`config.mk`:
```
export PLATFORM = asap7
export DESIGN_NAME = mips_multicycle_ctrl
export DESIGN_NICKNAME = d
export VERILOG_FILES = /design/src/rtl/mips_multicycle_ctrl.sv
export SDC_FILE = /design/constraint.sdc
export NUM_CORES = 1
export LEC_CHECK = 0
export ABC_AREA = 1
export BUFFER_PORTS_ARGS = -buffer_cell BUFx2_ASAP7_75t_R
export CORE_MARGIN = 1
export CORE_UTILIZATION = 50
export CORNER = BC
export CTS_CLUSTER_SIZE = 12
export DETAILED_ROUTE_END_ITERATION = 10
export HOLD_SLACK_MARGIN = 3.0
export PLACE_DENSITY = 0.72
export SYNTH_ARGS = -nofsm -noshare
export SYNTH_HDL_FRONTEND = slang
export SYNTH_SLANG_ARGS = --single-unit
```
`constraint.sdc`:
```
# times in ps, capacitances in fF
create_clock -name clk -period 240 [get_ports clk]
set_input_delay 48 -clock clk [delete_from_list [all_inputs] [get_ports clk]]
set_output_delay 48 -clock clk [all_outputs]
set_load 2 [all_outputs]
```
`src/rtl/mips_multicycle_ctrl.sv`:
```
// rtl/mips_multicycle_ctrl.sv - multi-cycle MIPS control FSM with retire counter and illegal-op flag
module mips_multicycle_ctrl #(
  parameter int CNT_W = 32
) (
  input  logic             clk,
  input  logic             rst,
  input  logic [5:0]       op,
  input  logic [5:0]       func,
  input  logic             zero,
  output logic             pc_write,
  output logic             ir_write,
  output logic [1:0]       pc_sel,
  output logic             reg_write,
  output logic [1:0]       rf_wsel,
  output logic [1:0]       rf_dsel,
  output logic             mem_write,
  output logic [3:0]       alu_op,
  output logic [1:0]       alu_bsel,
  output logic [2:0]       state,
  output logic             inst_done,
  output logic [CNT_W-1:0] retired,
  output logic             ill_inst
);

  typedef enum logic [2:0] {
    S_IF  = 3'd0,
    S_ID  = 3'd1,
    S_EX  = 3'd2,
    S_MEM = 3'd3,
    S_WB  = 3'd4
  } state_t;

  typedef enum logic [3:0] {
    C_ILL, C_RALU, C_JR, C_IALU, C_LW, C_SW, C_BEQ, C_BNE, C_J, C_JAL
  } cls_t;

  localparam logic [3:0] A_AND = 4'd0, A_OR = 4'd1, A_XOR = 4'd2, A_NOR = 4'd3,
                         A_ADD = 4'd4, A_SUB = 4'd5, A_SLT = 4'd6, A_SLL = 4'd7,
                         A_SRL = 4'd8, A_LUI = 4'd9;
  localparam logic [1:0] B_RT = 2'd0, B_SEXT = 2'd1, B_ZEXT = 2'd2;

  function automatic cls_t classify(input logic [5:0] o, input logic [5:0] f);
    cls_t c;
    c = C_ILL;
    case (o)
      6'b000000: begin
        case (f)
          6'b100000, 6'b100010, 6'b100100, 6'b100101, 6'b100110,
          6'b100111, 6'b101010, 6'b000000, 6'b000010: c = C_RALU;
          6'b001000: c = C_JR;
          default:   c = C_ILL;
        endcase
      end
      6'b001000, 6'b001100, 6'b001101, 6'b001110, 6'b001111: c = C_IALU;
      6'b100011: c = C_LW;
      6'b101011: c = C_SW;
      6'b000100: c = C_BEQ;
      6'b000101: c = C_BNE;
      6'b000010: c = C_J;
      6'b000011: c = C_JAL;
      default:   c = C_ILL;
    endcase
    return c;
  endfunction

  // Returns {alu_op, alu_bsel}; instructions without an ALU role map to AND/rt.
  function automatic logic [5:0] alu_map(input logic [5:0] o, input logic [5:0] f);
    logic [5:0] m;
    m = {A_AND, B_RT};
    case (o)
      6'b000000: begin
        case (f)
          6'b100000: m = {A_ADD, B_RT};
          6'b100010: m = {A_SUB, B_RT};
          6'b100100: m = {A_AND, B_RT};
          6'b100101: m = {A_OR,  B_RT};
          6'b100110: m = {A_XOR, B_RT};
          6'b100111: m = {A_NOR, B_RT};
          6'b101010: m = {A_SLT, B_RT};
          6'b000000: m = {A_SLL, B_RT};
          6'b000010: m = {A_SRL, B_RT};
          default:   m = {A_AND, B_RT};
        endcase
      end
      6'b001000:            m = {A_ADD, B_SEXT};
      6'b001100:            m = {A_AND, B_ZEXT};
      6'b001101:            m = {A_OR,  B_ZEXT};
      6'b001110:            m = {A_XOR, B_ZEXT};
      6'b001111:            m = {A_LUI, B_ZEXT};
      6'b100011, 6'b101011: m = {A_ADD, B_SEXT};
      6'b000100, 6'b000101: m = {A_SUB, B_RT};
      default:              m = {A_AND, B_RT};
    endcase
    return m;
  endfunction

  state_t     state_q, state_d;
  logic [5:0] op_q, func_q;
  cls_t       cls_live, cls_q;
  logic [3:0] aop_q;
  logic [1:0] bsel_q;

  // ID decides on the live fetch fields; later states use the copy taken at the end of ID.
  assign cls_live        = classify(op, func);
  assign cls_q           = classify(op_q, func_q);
  assign {aop_q, bsel_q} = alu_map(op_q, func_q);
  assign state           = state_q;

  always_ff @(posedge clk) begin
    if (!rst) begin
      state_q  <= S_IF;
      op_q     <= '0;
      func_q   <= '0;
      retired  <= '0;
      ill_inst <= 1'b0;
    end else begin
      state_q <= state_d;
      if (state_q == S_ID) begin
        op_q   <= op;
        func_q <= func;
        if (cls_live == C_ILL) ill_inst <= 1'b1;
      end
      if (inst_done) retired <= retired + CNT_W'(1);
    end
  end

  always_comb begin
    pc_write  = 1'b0;
    ir_write  = 1'b0;
    pc_sel    = 2'd0;
    reg_write = 1'b0;
    rf_wsel   = 2'd0;
    rf_dsel   = 2'd0;
    mem_write = 1'b0;
    alu_op    = 4'd0;
    alu_bsel  = 2'd0;
    inst_done = 1'b0;
    state_d   = S_IF;
    case (state_q)
      S_IF: begin
        ir_write = 1'b1;
        pc_write = 1'b1;
        state_d  = S_ID;
      end
      S_ID: begin
        case (cls_live)
          C_ILL: state_d = S_IF;
          C_J: begin
            pc_write  = 1'b1;
            pc_sel    = 2'd2;
            inst_done = 1'b1;
            state_d   = S_IF;
          end
          C_JAL: begin
            pc_write = 1'b1;
            pc_sel   = 2'd2;
            state_d  = S_WB;
          end
          default: state_d = S_EX;
        endcase
      end
      S_EX: begin
        alu_op   = aop_q;
        alu_bsel = bsel_q;
        case (cls_q)
          C_RALU, C_IALU: state_d = S_WB;
          C_LW, C_SW:     state_d = S_MEM;
          C_BEQ, C_BNE: begin
            pc_write  = (cls_q == C_BEQ) ? zero : ~zero;
            pc_sel    = 2'd1;
            inst_done = 1'b1;
            state_d   = S_IF;
          end
          C_JR: begin
            pc_write  = 1'b1;
            pc_sel    = 2'd3;
            inst_done = 1'b1;
            state_d   = S_IF;
          end
          default: state_d = S_IF;
        endcase
      end
      S_MEM: begin
        alu_op   = aop_q;
        alu_bsel = bsel_q;
        if (cls_q == C_SW) begin
          mem_write = 1'b1;
          inst_done = 1'b1;
          state_d   = S_IF;
        end else if (cls_q == C_LW) begin
          state_d = S_WB;
        end else begin
          state_d = S_IF;
        end
      end
      S_WB: begin
        alu_op    = aop_q;
        alu_bsel  = bsel_q;
        reg_write = 1'b1;
        inst_done = 1'b1;
        state_d   = S_IF;
        case (cls_q)
          C_IALU:  begin rf_wsel = 2'd1; rf_dsel = 2'd0; end
          C_LW:    begin rf_wsel = 2'd1; rf_dsel = 2'd1; end
          C_JAL:   begin rf_wsel = 2'd2; rf_dsel = 2'd2; end
          default: begin rf_wsel = 2'd0; rf_dsel = 2'd0; end
        endcase
      end
      default: state_d = S_IF;
    endcase
    // Holding reset silences every datapath control, including mid-instruction.
    if (!rst) begin
      pc_write  = 1'b0;
      ir_write  = 1'b0;
      pc_sel    = 2'd0;
      reg_write = 1'b0;
      rf_wsel   = 2'd0;
      rf_dsel   = 2'd0;
      mem_write = 1'b0;
      alu_op    = 4'd0;
      alu_bsel  = 2'd0;
      inst_done = 1'b0;
    end
  end

endmodule

```
==> results of run 1 <==
[cell families after synthesis]
family	share of synthesized area
simple gates	0.370
compound gates	0.235
buf+inv	0.0918
flops	0.273
xor+xnor	0.0313
[layout make-up]
| type | count | area, um^2 |
|---|---|---|
| flip-flops and latches | 48 | 14.0 |
| clock buffers | 7 | 0.598 |
| inverters | 76 | 3.54 |
| repair buffers | 115 | 9.46 |
| multi-input cells | 314 | 33.3 |
| fillers | 584 | 37.8 |
| well taps | 74 | 2.16 |
[layer usage]
layer,track usage,vias to the layer above,share of wire
M2,0.191,2143,0.37
M6,0,0,0
M7,0,-,0
M5,0.0197,0,0.026
M3,0.186,212,0.50
M1,-,1670,-
M4,0.0298,41,0.11
[registers in the layout, summed over array words and instances (netlist names)]
name / cells
ill_inst: 1
func_q: 6
op_q: 6
retired: 32
state: 3
[cell usage after synthesis, types with 9 or more instances]
| master | instances | area, um^2 |
|---|---|---|
| NAND2x1 | 40 | 3.50 |
| OAI21x1 | 21 | 2.45 |
| AO21x1 | 18 | 1.57 |
| XOR2x2 | 9 | 1.44 |
| OA21x2 | 32 | 3.27 |
| INVx1 | 73 | 3.19 |
| BUFx2 | 10 | 0.729 |
| DFFHQNx1 | 48 | 14.0 |
| NOR2x1 | 65 | 5.69 |
| NAND3x1 | 11 | 1.76 |
| AND3x1 | 23 | 2.01 |
| AOI21x1 | 32 | 3.73 |
| AND2x2 | 25 | 2.19 |
[placed cells by master (no fill, tap or decap), types with 2 or more instances in the layout]
cell and instances:
AND2x2 23, AND2x4 3, AND3x1 20, AND3x2 2, AND4x1 6, AO21x1 17
AO32x1 2, AOI21x1 32, AOI22x1 2, BUFx2 58, BUFx3 59, BUFx4f 2
BUFx6f 3, DFFHQNx1 47, INVx1 65, INVx2 8, INVx3 2, NAND2x1 40
NAND2x2 2, NAND3x1 9, NAND3x2 2, NOR2x1 62, NOR2x2 6, NOR3x1 7
OA211x2 3, OA21x2 32, OAI21x1 21, OR3x1 2, OR4x1 5, XOR2x2 9
[tightest hold or removal path, stage by stage]
cell and delay (ps):
BUFx2 11, INVx1 8, AOI21x1 8
[power by group through the flow]
stage | combinational, mW | sequential, mW | clock, mW
after floorplan | 0.0981 | 0.331 | 0
after global placement | 0.126 | 0.331 | 0
after detailed placement | 0.127 | 0.331 | 0
after CTS | 0.147 | 0.319 | 0.147
after global routing | 0.159 | 0.321 | 0.155
final | 0.152 | 0.320 | 0.144
[through the flow]
step	instance area, um^2	util
2_1_floorplan	51.3	-
3_3_place_gp	59.3	0.588
3_5_place_dp	59.3	0.588
4_1_cts	62.2	0.617
5_1_grt	63.1	0.626
6_report	63.1	0.626
[worst min-delay path by stage]
stage	cells past startpoint	slack (ps)	endpoint	from
3_3_place_gp	1	37	ill_inst	ill_inst
6_report	3	20	func_q[5]	func[5]
2_1_floorplan	1	35	ill_inst	ill_inst
4_1_cts	3	19	func_q[5]	func[5]
3_5_place_dp	1	37	ill_inst	ill_inst
5_1_grt	3	17	func_q[5]	func[5]
[repair_timing]
| action | 4_1_cts | 5_1_grt |
|---|---|---|
| resized for setup | 27 | 8 |
| pin swaps | 15 | 14 |
| hold endpoints to repair | 0 | 0 |
| setup buffers | 19 | 7 |
| setup endpoints to repair | 14 | 15 |
==> flow_summary.ini, run 1 <==
[run_status]
outcome = finished with violations
violations = negative setup slack

[placed_design]
place.gp.congestion = 0.545
dp_slack_ps = 5.00
io_buffers = 67
hpwlAfterDp_um = 822
place_inst = 602

[drt]
via_count = 4066
routed_via_density = 6.41
m2Wirelength_um = 382
antenna_left = 0
drc = 0
drt-pass1-iter-count = 2
wl_per_cell_um = 1.65
drtIter0Drc = 80
wl_m4_um = 110
wl_m3_um = 526
drt_wl_total_um = 1050

[power_and_ir_drop]
swShare = 0.303
power_frac_comb = 0.247
irDropWorstVdd_v = 0.00358
switchingPower_uw = 187
p_per_area_nw_per_um2 = 9770
p_total_uw = 616
leakage_nw = 41.8
pwr-share-seq = 0.519
p_clk_frac = 0.234
p_int_uw = 430

[worst_setup_path]
cp_data_arrival_time_ps = 228
crit_chain = INVx1 -> OR4x1 -> NOR2x1 -> INVx1 -> NAND2x1 -> NOR2x1 -> AO21x2 -> AOI21x1 -> BUFx3
path_max_fanout = 4
path_buf_inv = 3
reg2reg_depth = 11
path_depth = 9
r2r-start = op_q[4]
max_stage_delay_ps = 52
timing.rr.end = retired[19]
setup.worst_path.start = op_q[4]
crit_family = simple AND/OR/NAND/NOR gates
path_class = flip-flop to output pin
crit_end = alu_op[2]
cp.required_ps = 192
worst_path_max_delay_cell = DFFHQNx1
startpoint_type = flip-flop
r2r_slack_ps = 3
cp-end-kind = output pin

[grt]
grt_pass1_wl_um = 1730
grt_pass1_vias = 3912
grt_usage = 0.0879
grt_start_max_net_pins = 31
overflow = 0

[logic_synthesis]
synth-seq-cells = 48
synth_nets = 468
syn-instance-count = 453
ys.flop_type = DFFHQNx1
synthDistinctLibCells = 32
synthesis.area_um2 = 51.3
synth.avg_cell_area_um2 = 0.113
yosysWarnings = 1
async_flop_share = 0
synth.yosys.seq_area_share = 0.273

[clocking]
cts_tree = built
insertion_delay_ps = 42
numCtsBuffers = 5
cts_root_buffer = BUFx2
clk_path_buf_depth = 2
cts_hold_buf = 0
clk_pin_slew_ps = 31
clock-sinks = 48
htree_levels = 2

[floorplan]
start_util = 0.509
core_um2 = 101
die_h_um = 12.1
fp.dieArea_um2 = 147
dieWidth_um = 12.1
num_io_pins = 68
rows = 37

[timing]
clock_skew_ps = 4.12
min_period_ps = 276
worstMarginPinSlew_ps = 54.8
max_freq_mhz = 3630
slew_headroom = 0.829
setup_violations = 13
drv_slew = 0
hold-worst-slack_ps = 20.1
setup_ws_ps = -35.6
fin_tns_setup_ps = -292
finalHoldViolCount = 0
rsz0062_at_grt = true
post-route-period-util = 1.15

[cells_and_area]
final_net_count = 575
area_growth_pct = 23.0
layout-drive-gt1-share = 0.395
antenna_cells = 0
layout.cells.non_filler = 634

[min_path]
hold_class = primary input to flip-flop

[flow_run]
drv_cap = 0
Power figures use the tool's default switching activity.
==> inputs of run 2 (changes only) <==
- REMOVE_ABC_BUFFERS: not set -> 1
==> run 2 against run 1 <==
  * The run still ends with negative setup slack unresolved
  * Worst setup slack got worse by 2.3 ps
  * Via count decreased by 0.32%
  * Clock power increased by 6%
  * Wire length increased by 1.5%
  * Combinational power increased by 3%
  * Non-clock buffer count increased by 6
  * Power increased by 1.8%
  * Design area increased by 1.6%
  * Sequential power about the same
  * Global-route usage about the same
  * Sequential share of layout area decreased by 0.38 points
  * Largest cell class unchanged
==> flow_summary.ini, run 2 (synthesis results as in run 1) <==
[run_status]
outcome = finished with violations
violations = negative setup slack

[worst_setup_path]
timing.rr.end = retired[0]
cp.required_ps = 192
worst_path_max_delay_cell = DFFHQNx1
r2r_slack_ps = 2
path_max_fanout = 4
path_class = flip-flop to output pin
cp_data_arrival_time_ps = 230
cp-end-kind = output pin
startpoint_type = flip-flop
crit_chain = INVx1 -> OR4x1 -> NOR2x1 -> INVx1 -> NAND2x1 -> NOR2x1 -> AO21x2 -> AOI21x1 -> BUFx3
reg2reg_depth = 10
r2r-start = op_q[4]
max_stage_delay_ps = 51

[grt]
overflow = 0
grt_usage = 0.0878
grt_pass1_vias = 3862
grt_start_max_net_pins = 19
grt_pass1_wl_um = 1740

[clocking]
cts_tree = built
clk_path_buf_depth = 2
cts_root_buffer = BUFx2
insertion_delay_ps = 43
clk_pin_slew_ps = 31
numCtsBuffers = 5
clock-sinks = 48
htree_levels = 2

[drt]
wl_per_cell_um = 1.66
drt-pass1-iter-count = 4
routed_via_density = 6.32
via_count = 4053
wl_m4_um = 106
antenna_left = 0
drtIter0Drc = 72
drt_wl_total_um = 1060
drc = 0
m2Wirelength_um = 412
wl_m3_um = 521

[timing]
clock_skew_ps = 4.22
setup_violations = 13
setup_ws_ps = -38.0
rsz0062_at_grt = true
finalHoldViolCount = 0
drv_slew = 0
post-route-period-util = 1.16
worstMarginPinSlew_ps = 54.9
max_freq_mhz = 3600
slew_headroom = 0.829
min_period_ps = 278

[cells_and_area]
largest_reg_flops = 32
fin_area_um2 = 64.1
max_flop_register = retired
final_cell_mix = INVx1 (69), NOR2x1 (63), BUFx3 (61)
layout.cells.most_common = INVx1
antenna_cells = 0
reg_top3 = retired: 32 flops, func_q: 6 flops, op_q: 6 flops
layout-drive-gt1-share = 0.392
final_net_count = 581
area_growth_pct = 25.0

[floorplan]
die_h_um = 12.1
core_um2 = 101
rows = 37
start_util = 0.509
fp.dieArea_um2 = 147
dieWidth_um = 12.1
num_io_pins = 68

[min_path]
hold_path_depth = 3
hold_class = primary input to flip-flop
hold_end = func_q[5]
min_from = func[5]

[placed_design]
hpwlAfterDp_um = 839
dp_slack_ps = 4.22
io_buffers = 67
place.gp.congestion = 0.536
placed_cell_area_um2 = 59.3

[power_and_ir_drop]
irDropWorstVdd_v = 0.00337
p_per_area_nw_per_um2 = 9780
leakage_nw = 43.2

[flow_run]
drv_cap = 0
-- run 2: stage by stage --
| step | util | hold slack [ps] | setup TNS [ps] | total power, mW | instances |
|---|---|---|---|---|---|
| 6_report | 0.636 | 18.5 | -359 | 0.627 | 641 |
| 2_1_floorplan | - | 35.3 | -689 | 0.422 | 438 |
| 5_1_grt | 0.636 | 16.2 | -494 | 0.644 | 641 |
| 3_5_place_dp | 0.588 | 36.7 | 0 | 0.456 | 604 |
| 3_3_place_gp | 0.588 | 36.4 | 0 | 0.455 | 604 |
| 4_1_cts | 0.616 | 17.5 | -343 | 0.614 | 630 |
-- run 2: cell type report --
| cell class | instances | area, um^2 |
|---|---|---|
| clock inverters | 1 | 0.0729 |
| repair buffers | 121 | 10.2 |
| well taps | 74 | 2.16 |
| inverters | 76 | 3.48 |
| clock buffers | 7 | 0.598 |
| flip-flops and latches | 48 | 14.0 |
| fillers | 533 | 36.7 |
| multi-input cells | 314 | 33.6 |
-- run 2: worst max path at each step --
stage,from,cells after the start,end
floorplan,state[2],10,retired[5]
global placement,op_q[4],9,alu_op[2]
detailed placement,op_q[4],9,alu_op[2]
CTS,op_q[4],9,alu_op[2]
global route,op_q[4],9,alu_op[2]
finish,op_q[4],9,alu_op[2]
-- run 2: timing repair --
item,in CTS,in global routing
hold buffers,0,0
setup buffers,18,13
endpoints found under the setup margin,14,16
pin swaps,22,14
gates resized for setup,25,19
-- run 2: metal layers --
layer  vias to the layer above  part of all wire  track usage
M2                        2110              0.39        0.203
M6                           0                 0            0
M7                           -                 0            0
M1                        1684                 -            -
M4                          32              0.10       0.0258
M5                           0             0.021       0.0183
M3                         227              0.49        0.179
-- run 2: power by group --
group / internal, mW / switching [mW]
Clock: 0.0509 / 0.102
Combinational: 0.0727 / 0.0832
Sequential: 0.310 / 0.00855
-- run 2: critical path, delay by kind of cell, from the launching register on --
kind                   cells  cell delay (ps)
AOI/OAI and AO/OA          2               36
DFF                        1               51
and+or+nand+nor            4               64
buffers and inverters      3               35
==> inputs of run 3 (changes only) <==
- CTS_CLUSTER_DIAMETER: not set -> 10
- CTS_CLUSTER_SIZE: 12 -> not set
- PLACE_DENSITY: 0.72 -> 0.74
==> run 3 against run 2 <==
  * The flow still finishes with violations (negative setup slack)
  * Via count decreased by 0.30%
  * Non-clock buffer count increased by 4
  * Maximum frequency decreased by 2.1%
  * Utilization increased by 0.20 points
  * Design area increased by 0.32%
  * Clock-buffer cell count unchanged
  * Clock skew about the same
==> flow_summary.ini, run 3 (synthesis results as in run 1) <==
[timing]
max_freq_mhz = 3520
slew_headroom = 0.832
hold-worst-slack_ps = 18.0
setup_ws_ps = -44.0
post-route-period-util = 1.18
fin_tns_setup_ps = -378
rsz0062_at_grt = true
min_period_ps = 284
finalHoldViolCount = 0
setup_violations = 17
clock_skew_ps = 4.20
drv_slew = 0
worstMarginPinSlew_ps = 53.7

[grt]
overflow = 0
grt_pass1_wl_um = 1700
grt_start_max_net_pins = 17
grt_pass1_vias = 3898
grt_usage = 0.0854

[cells_and_area]
layout-drive-gt1-share = 0.391
multiInputGateArea_um2 = 33.5
layout.cells.non_filler = 645
final_net_count = 585
max_flop_register = retired
nFillCells = 546
final_cell_mix = INVx1 (71), BUFx3 (64), NOR2x1 (63)
area_growth_pct = 25.4
reg_top3 = retired: 32 flops, func_q: 6 flops, op_q: 6 flops
largest_reg_flops = 32
layout.cells.most_common = INVx1
regArea_um2 = 14.0
antenna_cells = 0

[placed_design]
io_buffers = 67
hpwlAfterDp_um = 829
place.gp.congestion = 0.536
dp_slack_ps = 0.449
place_inst = 609

[drt]
drtIter0Drc = 55
drt_wl_total_um = 1040
wl_per_cell_um = 1.61
via_count = 4041
antenna_left = 0
routed_via_density = 6.27
drt-pass1-iter-count = 4
drc = 0

[worst_setup_path]
path_depth = 9
cp-end-kind = output pin
crit_end = alu_op[2]
setup.worst_path.start = op_q[4]
r2r_slack_ps = -2
startpoint_type = flip-flop
cp_data_arrival_time_ps = 236
crit_chain = INVx1 -> OR4x1 -> NOR2x1 -> INVx1 -> NAND2x1 -> NOR2x1 -> AO21x2 -> AOI21x1 -> BUFx3
cp.required_ps = 192
path_class = flip-flop to output pin
crit_family = simple AND/OR/NAND/NOR gates
path_max_fanout = 4
reg2reg_depth = 11
max_stage_delay_ps = 51
timing.rr.end = retired[0]
r2r-start = op_q[4]
path_buf_inv = 3
worst_path_max_delay_cell = DFFHQNx1

[power_and_ir_drop]
p_int_uw = 430
swShare = 0.306
pwr-share-seq = 0.514
leakage_nw = 43.3
power_frac_comb = 0.241
switchingPower_uw = 190
p_clk_frac = 0.245
p_per_area_nw_per_um2 = 9630
irDropWorstVdd_v = 0.00412

[floorplan]
dieWidth_um = 12.1
die_h_um = 12.1
fp.dieArea_um2 = 147
rows = 37
num_io_pins = 68
core_um2 = 101
start_util = 0.509

[clocking]
cts_hold_buf = 0
numCtsBuffers = 5
clk_path_buf_depth = 2
cts_tree = built
cts_root_buffer = BUFx2
insertion_delay_ps = 43
clock-sinks = 48
clk_pin_slew_ps = 32
htree_levels = 2

[min_path]
hold_class = primary input to flip-flop

[flow_run]
drv_cap = 0

[run_status]
violations = negative setup slack
outcome = finished with violations
==> run 3: stage by stage <==
step	util	power, mW	instance area (um^2)
after detailed placement	0.592	0.459	59.8
after CTS	0.612	0.606	61.7
after global placement	0.592	0.458	59.8
after floorplan	-	0.422	50.0
after global routing	0.638	0.637	64.3
final	0.638	0.620	64.3
==> run 3: power groups by stage <==
stage / clock (mW) / combinational (mW) / sequential (mW)
global placement: 0 / 0.127 / 0.330
finish: 0.152 / 0.150 / 0.318
detailed placement: 0 / 0.128 / 0.330
floorplan: 0 / 0.0900 / 0.332
CTS: 0.154 / 0.134 / 0.318
global route: 0.163 / 0.155 / 0.319
==> run 3: final cells by class <==
| type | instances | share of cell area |
|---|---|---|
| multi-input combinational | 314 | 0.521 |
| sequential | 48 | 0.218 |
| timing repair buffer | 125 | 0.164 |
| inverter | 76 | 0.0537 |
| tap | 74 | 0.0335 |
| clock buffer | 7 | 0.00929 |
| clock inverter | 1 | 0.00113 |
==> run 3: metal layers <==
metal / track usage / vias to the layer above / routed length (um)
M1: - / 1691 / -
M2: 0.172 / 2133 / 369
M3: 0.186 / 185 / 541
M4: 0.0349 / 32 / 103
M5: 0.0203 / 0 / 24
M6: 0 / 0 / 0
M7: 0 / - / 0
==> run 3: worst min-delay path by stage <==
stage,from,to,slack (ps),cells after the start
final,func[5],func_q[5],18,3
after global routing,func[5],func_q[5],16,3
after CTS,func[5],func_q[5],18,3
after detailed placement,ill_inst,ill_inst,37,1
after global placement,ill_inst,ill_inst,36,1
after floorplan,ill_inst,ill_inst,35,1
==> run 3: worst reg2reg max path: stages (launching register included) <==
cell and delay, ps:
DFFHQNx1 50, NAND2x2 19, NOR2x2 14, NAND3x2 17, BUFx3 17, OAI21x1 9, BUFx3 16, BUFx3 13
OAI21x1 17, BUFx3 26, OA21x2 21, OA21x2 16
==> run 3: repair_timing <==
item,CTS,global route
resized for setup,15,23
endpoints found under the setup margin,14,18
cloned,0,0
pin swaps,8,11
setup buffers,10,19
